<file path="src/rtl/ssd_mux_driver_pkg.sv">
// ---------------------------------------------------------------------------
// ssd_mux_driver_pkg
// Shared definitions for the two-digit seven-segment driver:
//   SEG_0..SEG_F  active-high segment patterns, bit 0 = a ... bit 6 = g
//   SEG_OFF       all segments dark
//   SEL_LSB/MSB   encoding of the digit-select output
// ---------------------------------------------------------------------------
package ssd_mux_driver_pkg;

    localparam logic [6:0] SEG_0   = 7'h3F;
    localparam logic [6:0] SEG_1   = 7'h06;
    localparam logic [6:0] SEG_2   = 7'h5B;
    localparam logic [6:0] SEG_3   = 7'h4F;
    localparam logic [6:0] SEG_4   = 7'h66;
    localparam logic [6:0] SEG_5   = 7'h6D;
    localparam logic [6:0] SEG_6   = 7'h7D;
    localparam logic [6:0] SEG_7   = 7'h07;
    localparam logic [6:0] SEG_8   = 7'h7F;
    localparam logic [6:0] SEG_9   = 7'h6F;
    localparam logic [6:0] SEG_A   = 7'h77;
    localparam logic [6:0] SEG_B   = 7'h7C;
    localparam logic [6:0] SEG_C   = 7'h39;
    localparam logic [6:0] SEG_D   = 7'h5E;
    localparam logic [6:0] SEG_E   = 7'h79;
    localparam logic [6:0] SEG_F   = 7'h71;
    localparam logic [6:0] SEG_OFF = 7'h00;

    localparam logic SEL_LSB = 1'b0;
    localparam logic SEL_MSB = 1'b1;

endpackage

</file>
<file path="src/rtl/ssd_hex_decoder.sv">
// ---------------------------------------------------------------------------
// ssd_hex_decoder
// Purely combinational hex nibble to seven-segment decoder (active high).
// Ports:
//   nibble  in  4  hex value 0..F
//   seg     out 7  segment pattern, [0]=a ... [6]=g
// ---------------------------------------------------------------------------
module ssd_hex_decoder
    import ssd_mux_driver_pkg::*;
(
    input  logic [3:0] nibble,
    output logic [6:0] seg
);

    always_comb begin
        seg = SEG_OFF;
        case (nibble)
            4'h0: seg = SEG_0;
            4'h1: seg = SEG_1;
            4'h2: seg = SEG_2;
            4'h3: seg = SEG_3;
            4'h4: seg = SEG_4;
            4'h5: seg = SEG_5;
            4'h6: seg = SEG_6;
            4'h7: seg = SEG_7;
            4'h8: seg = SEG_8;
            4'h9: seg = SEG_9;
            4'hA: seg = SEG_A;
            4'hB: seg = SEG_B;
            4'hC: seg = SEG_C;
            4'hD: seg = SEG_D;
            4'hE: seg = SEG_E;
            4'hF: seg = SEG_F;
            default: seg = SEG_OFF;
        endcase
    end

endmodule

</file>
<file path="src/rtl/ssd_mux_driver.sv">
// ---------------------------------------------------------------------------
// ssd_mux_driver
// Time-multiplexed driver for a two-digit seven-segment display. An 8-bit
// value arrives over valid/ready into a one-entry pending buffer; it is moved
// into the displayed register only at a frame boundary (end of the MSB
// phase, or any cycle while disabled) so a frame never mixes old and new
// digits. Each digit phase starts with a blank gap to suppress ghosting.
//
// Handshake: a transfer happens on a rising clk edge where value_valid and
// value_ready are both 1. value_ready is simply !pend_full (a register), so
// it never depends combinationally on value_valid. The source holds value_in
// stable from raising value_valid until the transfer.
//
// Ports:
//   clk          in   1  system clock
//   rst_n        in   1  asynchronous active-low reset
//   enable       in   1  1 = scan digits, 0 = dark with sel held at LSB
//   lz_blank     in   1  1 = blank the MSB digit when its nibble is 0
//   value_in     in   8  [3:0] LSB digit, [7:4] MSB digit
//   value_valid  in   1  value_in is valid
//   value_ready  out  1  driver can accept value_in this cycle
//   sel          out  1  0 = LSB digit, 1 = MSB digit
//   digit        out  7  segments, active high, registered and aligned with sel
// ---------------------------------------------------------------------------
module ssd_mux_driver
    import ssd_mux_driver_pkg::*;
#(
    parameter int REFRESH_DIV  = 100000,
    parameter int BLANK_CYCLES = 1000,
    parameter int CNT_W        = 17
) (
    input  logic       clk,
    input  logic       rst_n,
    input  logic       enable,
    input  logic       lz_blank,
    input  logic [7:0] value_in,
    input  logic       value_valid,
    output logic       value_ready,
    output logic       sel,
    output logic [6:0] digit
);

    localparam logic [CNT_W-1:0] CNT_LAST  = CNT_W'(REFRESH_DIV - 1);
    localparam logic [CNT_W-1:0] BLANK_LIM = CNT_W'(BLANK_CYCLES);

    logic [CNT_W-1:0] cnt;
    logic [CNT_W-1:0] cnt_next;
    logic             sel_next;
    logic [7:0]       disp;
    logic [7:0]       disp_next;
    logic [7:0]       pend;
    logic             pend_full;
    logic             pend_full_next;
    logic             xfer;
    logic             boundary;
    logic             take;
    logic [3:0]       nibble;
    logic [6:0]       seg;
    logic [6:0]       digit_next;

    assign value_ready = ~pend_full;

    always_comb begin
        xfer           = value_valid && value_ready;
        // While disabled every cycle is a frame boundary, so a buffered value
        // still reaches disp and the handshake keeps flowing.
        boundary       = !enable || ((sel == SEL_MSB) && (cnt == CNT_LAST));
        take           = boundary && pend_full;
        disp_next      = take ? pend : disp;
        // xfer implies the buffer is empty, so it can never coincide with take.
        pend_full_next = pend_full;
        if (xfer) begin
            pend_full_next = 1'b1;
        end else if (take) begin
            pend_full_next = 1'b0;
        end

        cnt_next = cnt + CNT_W'(1);
        sel_next = sel;
        if (!enable) begin
            cnt_next = '0;
            sel_next = SEL_LSB;
        end else if (cnt == CNT_LAST) begin
            cnt_next = '0;
            sel_next = ~sel;
        end

        // The digit register is computed from next-state values so the
        // pattern on digit always matches the sel and cnt shown alongside it.
        nibble     = (sel_next == SEL_MSB) ? disp_next[7:4] : disp_next[3:0];
        digit_next = seg;
        if (!enable || (cnt_next < BLANK_LIM) ||
            ((sel_next == SEL_MSB) && lz_blank && (disp_next[7:4] == 4'h0))) begin
            digit_next = SEG_OFF;
        end
    end

    ssd_hex_decoder u_hex_decoder (
        .nibble (nibble),
        .seg    (seg)
    );

    always_ff @(posedge clk or negedge rst_n) begin
        if (!rst_n) begin
            cnt       <= '0;
            sel       <= SEL_LSB;
            digit     <= SEG_OFF;
            disp      <= 8'h00;
            pend      <= 8'h00;
            pend_full <= 1'b0;
        end else begin
            cnt       <= cnt_next;
            sel       <= sel_next;
            digit     <= digit_next;
            disp      <= disp_next;
            pend_full <= pend_full_next;
            if (xfer) begin
                pend <= value_in;
            end
        end
    end

endmodule

</file>
<file path="config.mk">
export PLATFORM = ihp-sg13g2
export DESIGN_NAME = ssd_mux_driver
export DESIGN_NICKNAME = d
export VERILOG_FILES = /design/src/rtl/ssd_mux_driver_pkg.sv /design/src/rtl/ssd_hex_decoder.sv /design/src/rtl/ssd_mux_driver.sv
export SDC_FILE = /design/constraint.sdc
export NUM_CORES = 1
export LEC_CHECK = 0
export BUFFER_PORTS_ARGS = -buffer_cell sg13g2_buf_2
export CAP_MARGIN = 5
export CORE_MARGIN = 22
export CORE_UTILIZATION = 45
export CTS_CLUSTER_SIZE = 5
export DETAILED_ROUTE_END_ITERATION = 6
export PLACE_DENSITY = 0.65
export SLEW_MARGIN = 0
export SYNTH_ARGS = -nofsm -noshare
export SYNTH_HDL_FRONTEND = slang
export SYNTH_SLANG_ARGS = --single-unit
</file>
<file path="constraint.sdc">
create_clock -name clk -period 2.6 [get_ports clk]
set_input_delay 0.52 -clock clk [delete_from_list [all_inputs] [get_ports clk]]
set_output_delay 0.52 -clock clk [all_outputs]
set_load 0.05 [all_outputs]
</file>
## Word level (Yosys, flattened, before mapping)

Memories as Yosys holds them, arrays and structs flattened.
Index checks and enable logic that the tools add are counted.

- Add/sub/neg operators: 1
- Magnitude comparators: 1
- Equal/unequal tests: 1
- Multiplexer cells: 9
- Bitwise operators: 2
- Reductions and logical operators: 11

Operators with widths:

| cell | number |
|---|---|
| 17-bit two-way mux | 2 |
| 17-bit by 1-bit adder with 17-bit output, second input constant | 1 |
| 17-bit equality test, second input constant | 1 |
| 17-bit by 10-bit less-than comparator with 1-bit output, second input constant | 1 |
| 8-bit two-way mux | 1 |
| 7-bit two-way mux | 1 |
| 1-bit logical AND | 5 |
| 4-bit logical NOT | 1 |
| 1-bit two-way mux | 4 |
| 4-bit two-way mux | 1 |
| 1-bit logical OR | 3 |
| 1-bit NOT | 2 |
| 2-bit nonzero test | 1 |
| 1-bit logical NOT | 1 |

- Flip-flop bits (word level): 42
- Bits in read-only memories: 112
- Output and inout port bits: 9
- Memories kept: 1

Memory list:

| name | words | width | read ports | clocked after Yosys merged registers in | write ports | line | source |
|---|---|---|---|---|---|---|---|
| (name not given) | 16 | 7 | 1 | 0 | 0 | ssd_hex_decoder.sv:17 | `case (nibble)` |

## Longest topological paths before layout

Gate-level depths: netlist (run 1).

- Depth in word-level cells: 9
- Depth in mapped cells: 11
- Gate-level depth less buffers: 8

## Modules after synthesis

From an unflattened synthesis (run 1), not the netlist that was laid out.

- Cell total of the unflattened synthesis: 226
- Area total of the unflattened synthesis: 4033.1 um^2

By module, submodules not included:

| module | times used | cells each | area each (um^2) | sequential area each (um^2) |
|---|---|---|---|---|
| ssd_mux_driver | 1 | 191 | 3670.3 | 2057.5 |
| ssd_hex_decoder | 1 | 35 | 362.8 | 0.0 |

## Worst setup path after synthesis (run 1)

Ideal clock, no wire load.

- Path type: reg2reg
- From: reg cnt[0]
- To: reg digit[6]
- Setup time: 138 ps
- Data arrival time: 1532 ps
- Required time: 2462 ps
- Path slack: 929 ps
- Stages on the path, launching flop included: 11
- Buffers on the path: 2
- Period minus slack after synthesis: 1671 ps
- Cells stage by stage: dfrbpq_1 > nand4_1 > or2_1 > buf_4 > or4_2 > o21ai_1 > buf_2 > mux2_1 > and3_1 > a21o_1 > nor4_1

- Longest elaborated chain between the ends: 9
- Elaborated cells on any way between the ends: 19
- Classes of those cells: add/sub (1); order compare (1); eq/ne (1); mux (7); reduce/logical (8); memory (1)

Ends and longest elaborated chain:

| item | line | source |
|---|---|---|
| from (decl) | ssd_mux_driver.sv:46 | `logic [CNT_W-1:0] cnt;` |
| from (signal assigned) | ssd_mux_driver.sv:112 | `cnt <= cnt_next;` |
| parallel branches: the longest is 8 deep, another holds 17-bit by 1-bit adder with 17-bit output | - |  |
| 7-bit two-way mux (*) | ssd_mux_driver.sv:92 | `if (!enable \|\| (cnt_next < BLANK_LIM) \|\|` |
| named net digit_next[6] | ssd_mux_driver.sv:59 | `logic [6:0] digit_next;` |
| to (signal assigned) | ssd_mux_driver.sv:114 | `digit <= digit_next;` |
| to (decl) | ssd_mux_driver.sv:40 | `output logic [6:0] digit` |

Mark *: on every way through the listed nets, which the timed path passes.
A chain may end at the register's enable or synchronous reset.

## Final worst setup path (run 1)

- From: reg cnt[15]
- To: reg digit[6]

Same word-level chain as after synthesis.

==> results of run 1 <==
==> metal layers <==
metal | wire [um] | share of wire [%] | GRT usage, %
Metal4 | 41 | 0.65 | 0
Metal3 | 3170 | 50 | 8.72
Metal2 | 3120 | 49 | 11.3
Metal5 | 0 | 0 | 0
==> cell type report <==
cell class	instances	area share (%)
clock buffer	9	2.98
sequential	42	46.9
inverter	13	1.66
clock inverter	6	0.745
multi-input combinational	175	41.5
timing repair buffer	32	6.21
==> metrics by stage <==
| step | std cells | worst slack, ps | total power, mW |
|---|---|---|---|
| after global routing | 277 | 402 | 1.56 |
| after floorplan | 238 | 929 | 1.18 |
| after CTS | 277 | 596 | 1.51 |
| after detailed placement | 262 | 618 | 1.23 |
| final | 277 | 595 | 1.50 |
| after global placement | 262 | 624 | 1.23 |
==> logic make-up (layout without fill, tap and decap cells) <==
family / count (synthesis) / after routing / synth area share, %
multiplexers: 12 / 12 / 5.37
AO/OA/AOI/OAI: 39 / 39 / 10.3
AND/OR/NAND/NOR: 107 / 107 / 23.0
XOR/XNOR: 17 / 17 / 6.09
flip-flops: 42 / 42 / 50.7
buffers and inverters: 21 / 60 / 4.43
==> where the power goes <==
group | total [mW] | internal (mW) | switching (mW)
clock | 0.277 | 0.134 | 0.143
sequential | 1.01 | 0.971 | 0.0340
combinational | 0.216 | 0.0940 | 0.122
total | 1.50 | 1.20 | 0.299
==> state kept, by name, summed over array words and instances, names as in the netlist <==
register,count
cnt,17
digit,7
disp,8
pend,8
pend_full,1
sel,1
==> worst min path at each step <==
stage	slack, ps	to	from	cells after the start
4_1_cts	290	disp[2]	pend[2]	2
2_1_floorplan	260	disp[0]	pend[0]	2
3_3_place_gp	280	disp[2]	pend[2]	2
5_1_grt	320	disp[2]	pend[2]	2
6_report	290	disp[2]	pend[2]	2
3_5_place_dp	280	disp[2]	pend[2]	2
==> layout by cell type (no fill, tap or decap) <==
cell type	synthesis	routed
dfrbpq_1	42	42
nor2_1	34	34
nand2_1	23	23
buf_2	1	22
inv_1	12	18
o21ai_1	13	13
mux2_1	12	12
xnor2_1	10	10
buf_1	3	10
a21oi_1	9	9
buf_4	2	9
and2_1	8	8
nand4_1	7	7
xor2_1	7	7
a221oi_1	7	7
nand3_1	6	6
a22oi_1	5	5
a21o_1	5	5
or2_1	4	4
nor3_1	4	4
nor4_1	4	4
or2_2	4	4
nor2b_1	3	3
and3_1	3	3
and4_1	2	2
or4_1	1	1
or3_1	1	1
inv_2	1	1
or4_2	1	1
nand2b_1	1	1
nand2_2	1	1
==> synth_stat cells, drive strengths merged <==
library cell  instances
nor4                  4
or4                   2
nand4                 7
or3                   1
nand2b                1
and4                  2
nand2                24
and3                  3
xnor2                10
and2                  8
o21ai                13
a21o                  5
nor3                  4
dfrbpq               42
xor2                  7
inv                  13
nand3                 6
nor2b                 3
a221oi                7
a22oi                 5
or2                   8
a21oi                 9
buf                   8
nor2                 34
mux2                 12
==> critical path, delay by kind of cell (launching register included) <==
kind                   cells  cell delay, ps
buffers and inverters      1             220
flip-flops                 1             220
AO/OA/AOI/OAI              2             270
multiplexers               1             200
AND/OR/NAND/NOR            5             950
==> impl_metrics.env, run 1 <==
export IMPL_outcome="finished clean"
export IMPL_drv_fanout=0
export IMPL_synth_distinct_cells=32
export IMPL_leakagePower_nw=279
export IMPL_slew_headroom_pct=88.3
export IMPL_cts_setup_buffers=0
export IMPL_num_rows=24
export IMPL_drv_cap=0
export IMPL_hold_slack_ps=293
export IMPL_max_freq_mhz=499
export IMPL_routed_wl_um=6330
export IMPL_finClkSkew_ps=3.46
export IMPL_clockBufferDepth=2
export IMPL_finalHoldViolCount=0
export IMPL_synthesis_area_um2=4060
export IMPL_reg2regPathDepth=9
export IMPL_synth_area_per_cell_um2=17.0
export IMPL_grt_usage_pct=4.94
export IMPL_die_h_um=139
export IMPL_drt_iter0_markers=61
export IMPL_cts_repair_resized=0
export IMPL_post_route_min_period_ps=2000
export IMPL_dr_pass1_iters=4
export IMPL_regArea_um2=2060
export IMPL_cts_tree="done"
export IMPL_slowest_delay_ps=300
export IMPL_layout_drive_gt1_share_pct=13.7
export IMPL_slew_violations=0
export IMPL_synth_area_leaders="dfrbpq_1, nor2_1, mux2_1"
export IMPL_finalSetupTns_ps=0
export IMPL_cp_arrival_ps=2090
export IMPL_wl_per_cell_um=22.8
export IMPL_powerDensity_nw_per_um2=342
export IMPL_grt_pass1_wl_um=10600
export IMPL_htreeDepth=3
export IMPL_die_x_um=139
export IMPL_num_tap_cells=0
export IMPL_clkSinkCount=42
export IMPL_vias_per_cell=6.15
export IMPL_drc_errors=0
export IMPL_place_hpwl_um=4920
export IMPL_crit_chain="and2_1 -> nand4_1 -> or4_2 -> o21ai_1 -> buf_1 -> mux2_1 -> and3_1 -> a21o_1 -> nor4_1"
export IMPL_syn_to_final_growth_pct=8.10
export IMPL_setup_violations=0
export IMPL_fillers=502
export IMPL_synth_top_area_share_pct=50.7
export IMPL_cts_root_buf="buf_4"
export IMPL_overflow=0
export IMPL_clock_latency_ps=230
export IMPL_cp_required_ps=2680
export IMPL_stdcell_area_um2=4380
export IMPL_netlist_instances=238
export IMPL_hp_class="reg -> reg"
export IMPL_dpl_cell_area_um2=4220
export IMPL_cts_buffers=9
export IMPL_endpoint_kind="flip-flop"
export IMPL_crit_start="cnt[15]"
export IMPL_peakVddDrop_v=0.00230
export IMPL_path_max_fanout=8
export IMPL_ys_seq_area_share_pct=50.7
export IMPL_gp_congestion=0.499
export IMPL_cp_endpoint="digit[6]"
export IMPL_holdBufCountCts=0
export IMPL_nNetsFinal=286
export IMPL_worst_r2r_endpoint="digit[6]"
export IMPL_port_buffer_count=21
export IMPL_clk_pin_slew_ps=40
export IMPL_ant_nets=0
export IMPL_crit_path_start_kind="flip-flop"
export IMPL_critPathSlowestCell="or4_2"
export IMPL_grt_pass1_vias=1849
export IMPL_synth_warnings=1
export IMPL_tightestPinTransition_ps=294
export IMPL_n_antenna_cell=0
export IMPL_fin_crit_sh_pct=77.1
export IMPL_r2r_start="cnt[15]"
export IMPL_ys_ff_latch=42
export IMPL_utilization_pct=51.1
export IMPL_io_pins=22
export IMPL_grt_max_degree=9
export IMPL_antenna_found_initial=0
export IMPL_initial_core_util_pct=47.3
export IMPL_dieArea_um2=19300
export IMPL_fp_coreArea_um2=8580
export IMPL_multi_input_area_um2=1820
export IMPL_crit_type="reg -> reg"
export IMPL_reg2reg_slack_ps=600
export IMPL_rsz0062_at_grt="no"
export IMPL_synth_nets=251
export IMPL_num_vias=1704
export IMPL_synth_top_area_cell="dfrbpq_1"
No activity file was read; power rests on OpenSTA's default activity.
==> run 2: changes to the inputs <==
ABC_AREA = 1   (was unset)
clock period = 2 ns   (was 2.6 ns; I/O delays follow)
==> impl_metrics.env, run 2 <==
export IMPL_outcome="finished clean"
export IMPL_gp_congestion=0.505
export IMPL_leakagePower_nw=271
export IMPL_drv_fanout=0
export IMPL_grt_max_degree=9
export IMPL_finClkSkew_ps=2.81
export IMPL_finalSetupTns_ps=0
export IMPL_crit_type="reg -> reg"
export IMPL_layout_drive_gt1_share_pct=16.6
export IMPL_cts_buffers=9
export IMPL_worst_r2r_endpoint="digit[1]"
export IMPL_cts_setup_buffers=0
export IMPL_hold_path_endpoint="pend[5]"
export IMPL_drv_cap=0
export IMPL_overflow=0
export IMPL_reg_largest_list="cnt (17), disp (8), pend (8)"
export IMPL_tightestPinTransition_ps=293
export IMPL_cts_tree="done"
export IMPL_synthFlopType="dfrbpq_1"
export IMPL_fin_total_pwr_mw=2.28
export IMPL_synth_top_area_share_pct=51.8
export IMPL_peakVddDrop_v=0.00443
export IMPL_wl_per_cell_um=18.7
export IMPL_synthesis_area_um2=3970
export IMPL_netlist_instances=268
export IMPL_reg2reg_slack_ps=220
export IMPL_regArea_um2=2060
export IMPL_dpl_cell_area_um2=4230
export IMPL_fp_coreArea_um2=8490
export IMPL_r2r_start="cnt[0]"
export IMPL_n_antenna_cell=0
export IMPL_cts_repair_resized=0
export IMPL_synth_distinct_cells=24
export IMPL_final_cell_mix="nand2_1, inv_1, dfrbpq_1"
export IMPL_grt_pass1_vias=1746
export IMPL_port_buffer_count=21
export IMPL_drt_iter0_markers=61
export IMPL_synth_area_leaders="dfrbpq_1, nand2_1, nand3_1"
export IMPL_largest_register="cnt"
export IMPL_slew_violations=0
export IMPL_clock_latency_ps=230
export IMPL_crit_start="cnt[0]"
export IMPL_rsz0062_at_grt="no"
export IMPL_largest_register_ffs=17
export IMPL_synth_nets=281
export IMPL_holdBufCountCts=0
export IMPL_metal3_usage_pct=7.51
export IMPL_ys_ff_latch=42
export IMPL_cts_root_buf="buf_4"
export IMPL_crit_path_start_kind="flip-flop"
export IMPL_fin_crit_sh_pct=89.2
export IMPL_num_rows=24
export IMPL_syn_to_final_growth_pct=11.7
export IMPL_setup_violations=0
export IMPL_cp_arrival_ps=1880
export IMPL_num_tap_cells=0
export IMPL_dieArea_um2=19000
export IMPL_final_common_cell="nand2_1"
export IMPL_fillers=500
export IMPL_drc_errors=0
export IMPL_grt_pass1_wl_um=9920
export IMPL_synth_area_per_cell_um2=14.8
export IMPL_ys_seq_area_share_pct=51.8
export IMPL_top_usage_layer="Metal2"
export IMPL_powerDensity_nw_per_um2=515
export IMPL_htreeDepth=3
export IMPL_stdcell_area_um2=4430
export IMPL_place_hpwl_um=4740
export IMPL_num_vias=1758
export IMPL_path_max_fanout=7
export IMPL_clkSinkCount=42
export IMPL_ant_nets=0
export IMPL_post_synth_top_count_cell="nand2_1"
export IMPL_use_metal2_pct=11.4
export IMPL_endpoint_kind="flip-flop"
export IMPL_synth_commonest_cells="nand2_1, dfrbpq_1, inv_1, nand3_1, nor2_1"
export IMPL_cp_required_ps=2100
export IMPL_reg2regPathDepth=16
export IMPL_hp_class="reg -> reg"
export IMPL_slew_headroom_pct=88.3
export IMPL_min_path_cells=2
export IMPL_antenna_found_initial=0
export IMPL_clockBufferDepth=2
export IMPL_die_x_um=138
export IMPL_nNetsFinal=328
export IMPL_initial_core_util_pct=46.8
export IMPL_vias_per_cell=5.51
export IMPL_io_pins=22
export IMPL_multi_input_area_um2=1660
export IMPL_finalHoldViolCount=0
export IMPL_synth_warnings=1
export IMPL_grtUsagemetal4_pct=0
export IMPL_dr_pass1_iters=4
export IMPL_synth_top_area_cell="dfrbpq_1"
export IMPL_clk_pin_slew_ps=40
export IMPL_max_freq_mhz=560
export IMPL_min_from="pend[5]"
export IMPL_grt_usage_pct=4.61
export IMPL_die_h_um=138
export IMPL_routed_wl_um=5970
export IMPL_post_route_min_period_ps=1780
## run 2: kinds of logic (layout without fill, tap and decap cells)
logic type	Yosys count	in the layout	share of synthesized area (%)
and+or+nand+nor	157	157	34.1
buffers and inverters	42	93	6.31
AOI/OAI and AO/OA	19	19	4.34
DFF	42	42	51.8
xor gates and xnor gates	3	3	1.10
muxes	5	5	2.29
## run 2: cell type report
class	count	area share [%]
Sequential cell	42	46.4
Multi-Input combinational cell	184	37.5
Timing Repair Buffer	39	7.41
Inverter	39	4.99
Clock buffer	9	2.95
Clock inverter	6	0.737
## run 2: through the flow
step / utilization, % / cells / hold WS (ps) / setup WS (ps)
after floorplan: - / 268 / 270 / 381
after global placement: 49.9 / 300 / 292 / 222
after detailed placement: 49.9 / 300 / 289 / 130
after CTS: 51.8 / 315 / 308 / 118
after global routing: 52.2 / 319 / 329 / 20.3
final: 52.2 / 319 / 306 / 215
## run 2: critical path, cell delays in order, from the launching register on
cell and delay (ps):
dfrbpq_1 230, nand3_1 160, nor3_2 160, nand2_2 90, nand2_2 80, nand3_1 90, buf_4 110, buf_1 90
nand2b_1 50, nand3_1 60, nand2_1 100, nand2_1 140, nand2_2 70, nor2_1 40, nor2_1 50, nor2_1 40
nor3_1 80
## run 2: how the worst max path moves through the flow
stage | endpoint
detailed placement | digit[3]
floorplan | digit[0]
global placement | digit[1]
global route | digit[3]
finish | digit[1]
CTS | digit[3]
## run 2: layer usage
metal	routed length, um	vias up
Metal2	3090	750
Metal4	82	0
Metal5	0	-
Metal1	-	987
Metal3	2800	21
## run 2: report_power, final
group / internal, mW / switching [mW] / total, mW
clock: 0.174 / 0.185 / 0.359
combinational: 0.203 / 0.316 / 0.518
sequential: 1.36 / 0.0508 / 1.41
total: 1.73 / 0.551 / 2.28
==> run 3: changes to the inputs <==
HOLD_SLACK_MARGIN = 0.08   (was unset)
PLACE_DENSITY = 0.74   (was 0.65)
==> impl_metrics.env, run 3 (synthesized netlist as in run 2, its figures left out) <==
export IMPL_crit_start="cnt[0]"
export IMPL_fin_crit_sh_pct=87.1
export IMPL_slew_headroom_pct=87.8
export IMPL_dr_wl_metal3_um=2830
export IMPL_cp_required_ps=2090
export IMPL_antenna_found_initial=0
export IMPL_clock_latency_ps=230
export IMPL_grt_max_degree=9
export IMPL_multi_input_area_um2=1660
export IMPL_grt_pass1_vias=1822
export IMPL_num_rows=24
export IMPL_dieArea_um2=19000
export IMPL_wl_metal2_um=2890
export IMPL_crit_path_start_kind="flip-flop"
export IMPL_peakVddDrop_v=0.00739
export IMPL_reg2reg_slack_ps=260
export IMPL_die_h_um=138
export IMPL_htreeDepth=3
export IMPL_clockBufferDepth=2
export IMPL_cts_buffers=9
export IMPL_grt_pass1_wl_um=9830
export IMPL_routed_wl_um=5840
export IMPL_nNetsFinal=328
export IMPL_final_cell_mix="nand2_1, inv_1, dfrbpq_1"
export IMPL_switchingPower_uw=548
export IMPL_clk_pin_slew_ps=50
export IMPL_largest_register_ffs=17
export IMPL_drt_iter0_markers=62
export IMPL_cts_tree="done"
export IMPL_overflow=0
export IMPL_finClkSkew_ps=7.65
export IMPL_drc_errors=0
export IMPL_power_frac_seq_pct=61.8
export IMPL_clkSinkCount=42
export IMPL_grt_usage_pct=4.52
export IMPL_finalHoldViolCount=0
export IMPL_die_x_um=138
export IMPL_io_pins=22
export IMPL_path_max_fanout=8
export IMPL_powerDensity_nw_per_um2=515
export IMPL_wl_per_cell_um=18.3
export IMPL_p_sw_share_pct=24.0
export IMPL_dr_wl_metal4_um=117
export IMPL_fp_coreArea_um2=8490
export IMPL_place_hpwl_um=4640
export IMPL_drv_fanout=0
export IMPL_leakagePower_nw=273
export IMPL_port_buffer_count=21
export IMPL_post_route_min_period_ps=1740
export IMPL_cts_root_buf="buf_4"
export IMPL_outcome="finished clean"
export IMPL_pwr_share_comb_pct=22.4
export IMPL_clock_power_share_pct=15.9
export IMPL_initial_core_util_pct=46.8
export IMPL_fillers=494
export IMPL_hp_class="reg -> reg"
export IMPL_min_from="disp[2]"
export IMPL_r2r_start="cnt[0]"
export IMPL_largest_register="cnt"
export IMPL_drv_cap=0
export IMPL_tightestPinTransition_ps=307
export IMPL_gp_congestion=0.502
export IMPL_num_tap_cells=0
export IMPL_n_antenna_cell=0
export IMPL_num_vias=1753
export IMPL_syn_to_final_growth_pct=11.5
export IMPL_crit_type="reg -> reg"
export IMPL_regArea_um2=2060
export IMPL_slew_violations=0
export IMPL_final_common_cell="nand2_1"
export IMPL_reg_largest_list="cnt (17), disp (8), pend (8)"
export IMPL_p_int_mw=1.73
export IMPL_finalSetupTns_ps=0
export IMPL_vias_per_cell=5.50
export IMPL_stdcell_area_um2=4430
export IMPL_cp_arrival_ps=1840
export IMPL_endpoint_kind="flip-flop"
export IMPL_layout_drive_gt1_share_pct=16.6
export IMPL_dr_pass1_iters=4
export IMPL_dpl_cell_area_um2=4250
export IMPL_max_freq_mhz=574
export IMPL_rsz0062_at_grt="no"
export IMPL_ant_nets=0
export IMPL_setup_violations=0
run 3: per-stage QoR:
| stage | util [%] | power, mW | worst slack (ps) | cells | hold WS (ps) |
|---|---|---|---|---|---|
| floorplan | - | 1.81 | 381 | 268 | 270 |
| global placement | 50.0 | 1.93 | 222 | 302 | 292 |
| detailed placement | 50.0 | 1.94 | 204 | 302 | 292 |
| CTS | 52.0 | 2.30 | 214 | 317 | 307 |
| global route | 52.1 | 2.40 | 43.7 | 319 | 324 |
| finish | 52.1 | 2.28 | 258 | 319 | 305 |
run 3: final cells by class:
cell class	instances	share of cell area, %
clock inverters	6	0.738
clock buffers	9	2.95
flip-flops and latches	42	46.5
inverters	39	5.00
repair buffers	39	7.30
multi-input cells	184	37.5
run 3: worst paths after layout:
kind                             to  depth (start not counted)
setup reg to reg           digit[1]                         15
max in group asynchronous    cnt[9]                          3
hold / removal              disp[2]                          2
setup / recovery           digit[1]                         15
min in group asynchronous   disp[2]                          1
hold reg to reg             disp[2]                          2
run 3: repair_timing:
item / CTS / global route
endpoints found under the setup margin: 0 / 1
resized for setup: 0 / 0
setup buffers: 0 / 2
hold buffers: 0 / 0
run 3: power by group through the flow:
stage / clock, mW / sequential, mW / combinational, mW
3_5_place_dp: 0 / 1.42 / 0.512
4_1_cts: 0.378 / 1.41 / 0.511
5_1_grt: 0.408 / 1.42 / 0.576
6_report: 0.362 / 1.41 / 0.510
2_1_floorplan: 0 / 1.41 / 0.407
3_3_place_gp: 0 / 1.42 / 0.505
run 3: critical path, stage by stage (launching register included):
cell      delay, ps
dfrbpq_1        230
nand3_1         160
nor3_2          120
nand2_2          80
nand2_2          60
nand3_1         140
buf_2           160
nand2b_1         50
nand3_1          70
nand2_1         110
nand2_1         140
nand2_2          70
nor2_1           40
nor2_1           50
nor2_1           40
nor3_1           90
run 3: metal layers:
layer / vias to the layer above / share of wire (%) / GRT usage (%)
Metal2: 743 / 50 / 10.3
Metal3: 20 / 48 / 8.06
Metal5: - / 0 / 0
Metal1: 990 / - / -
Metal4: 0 / 2.0 / 0
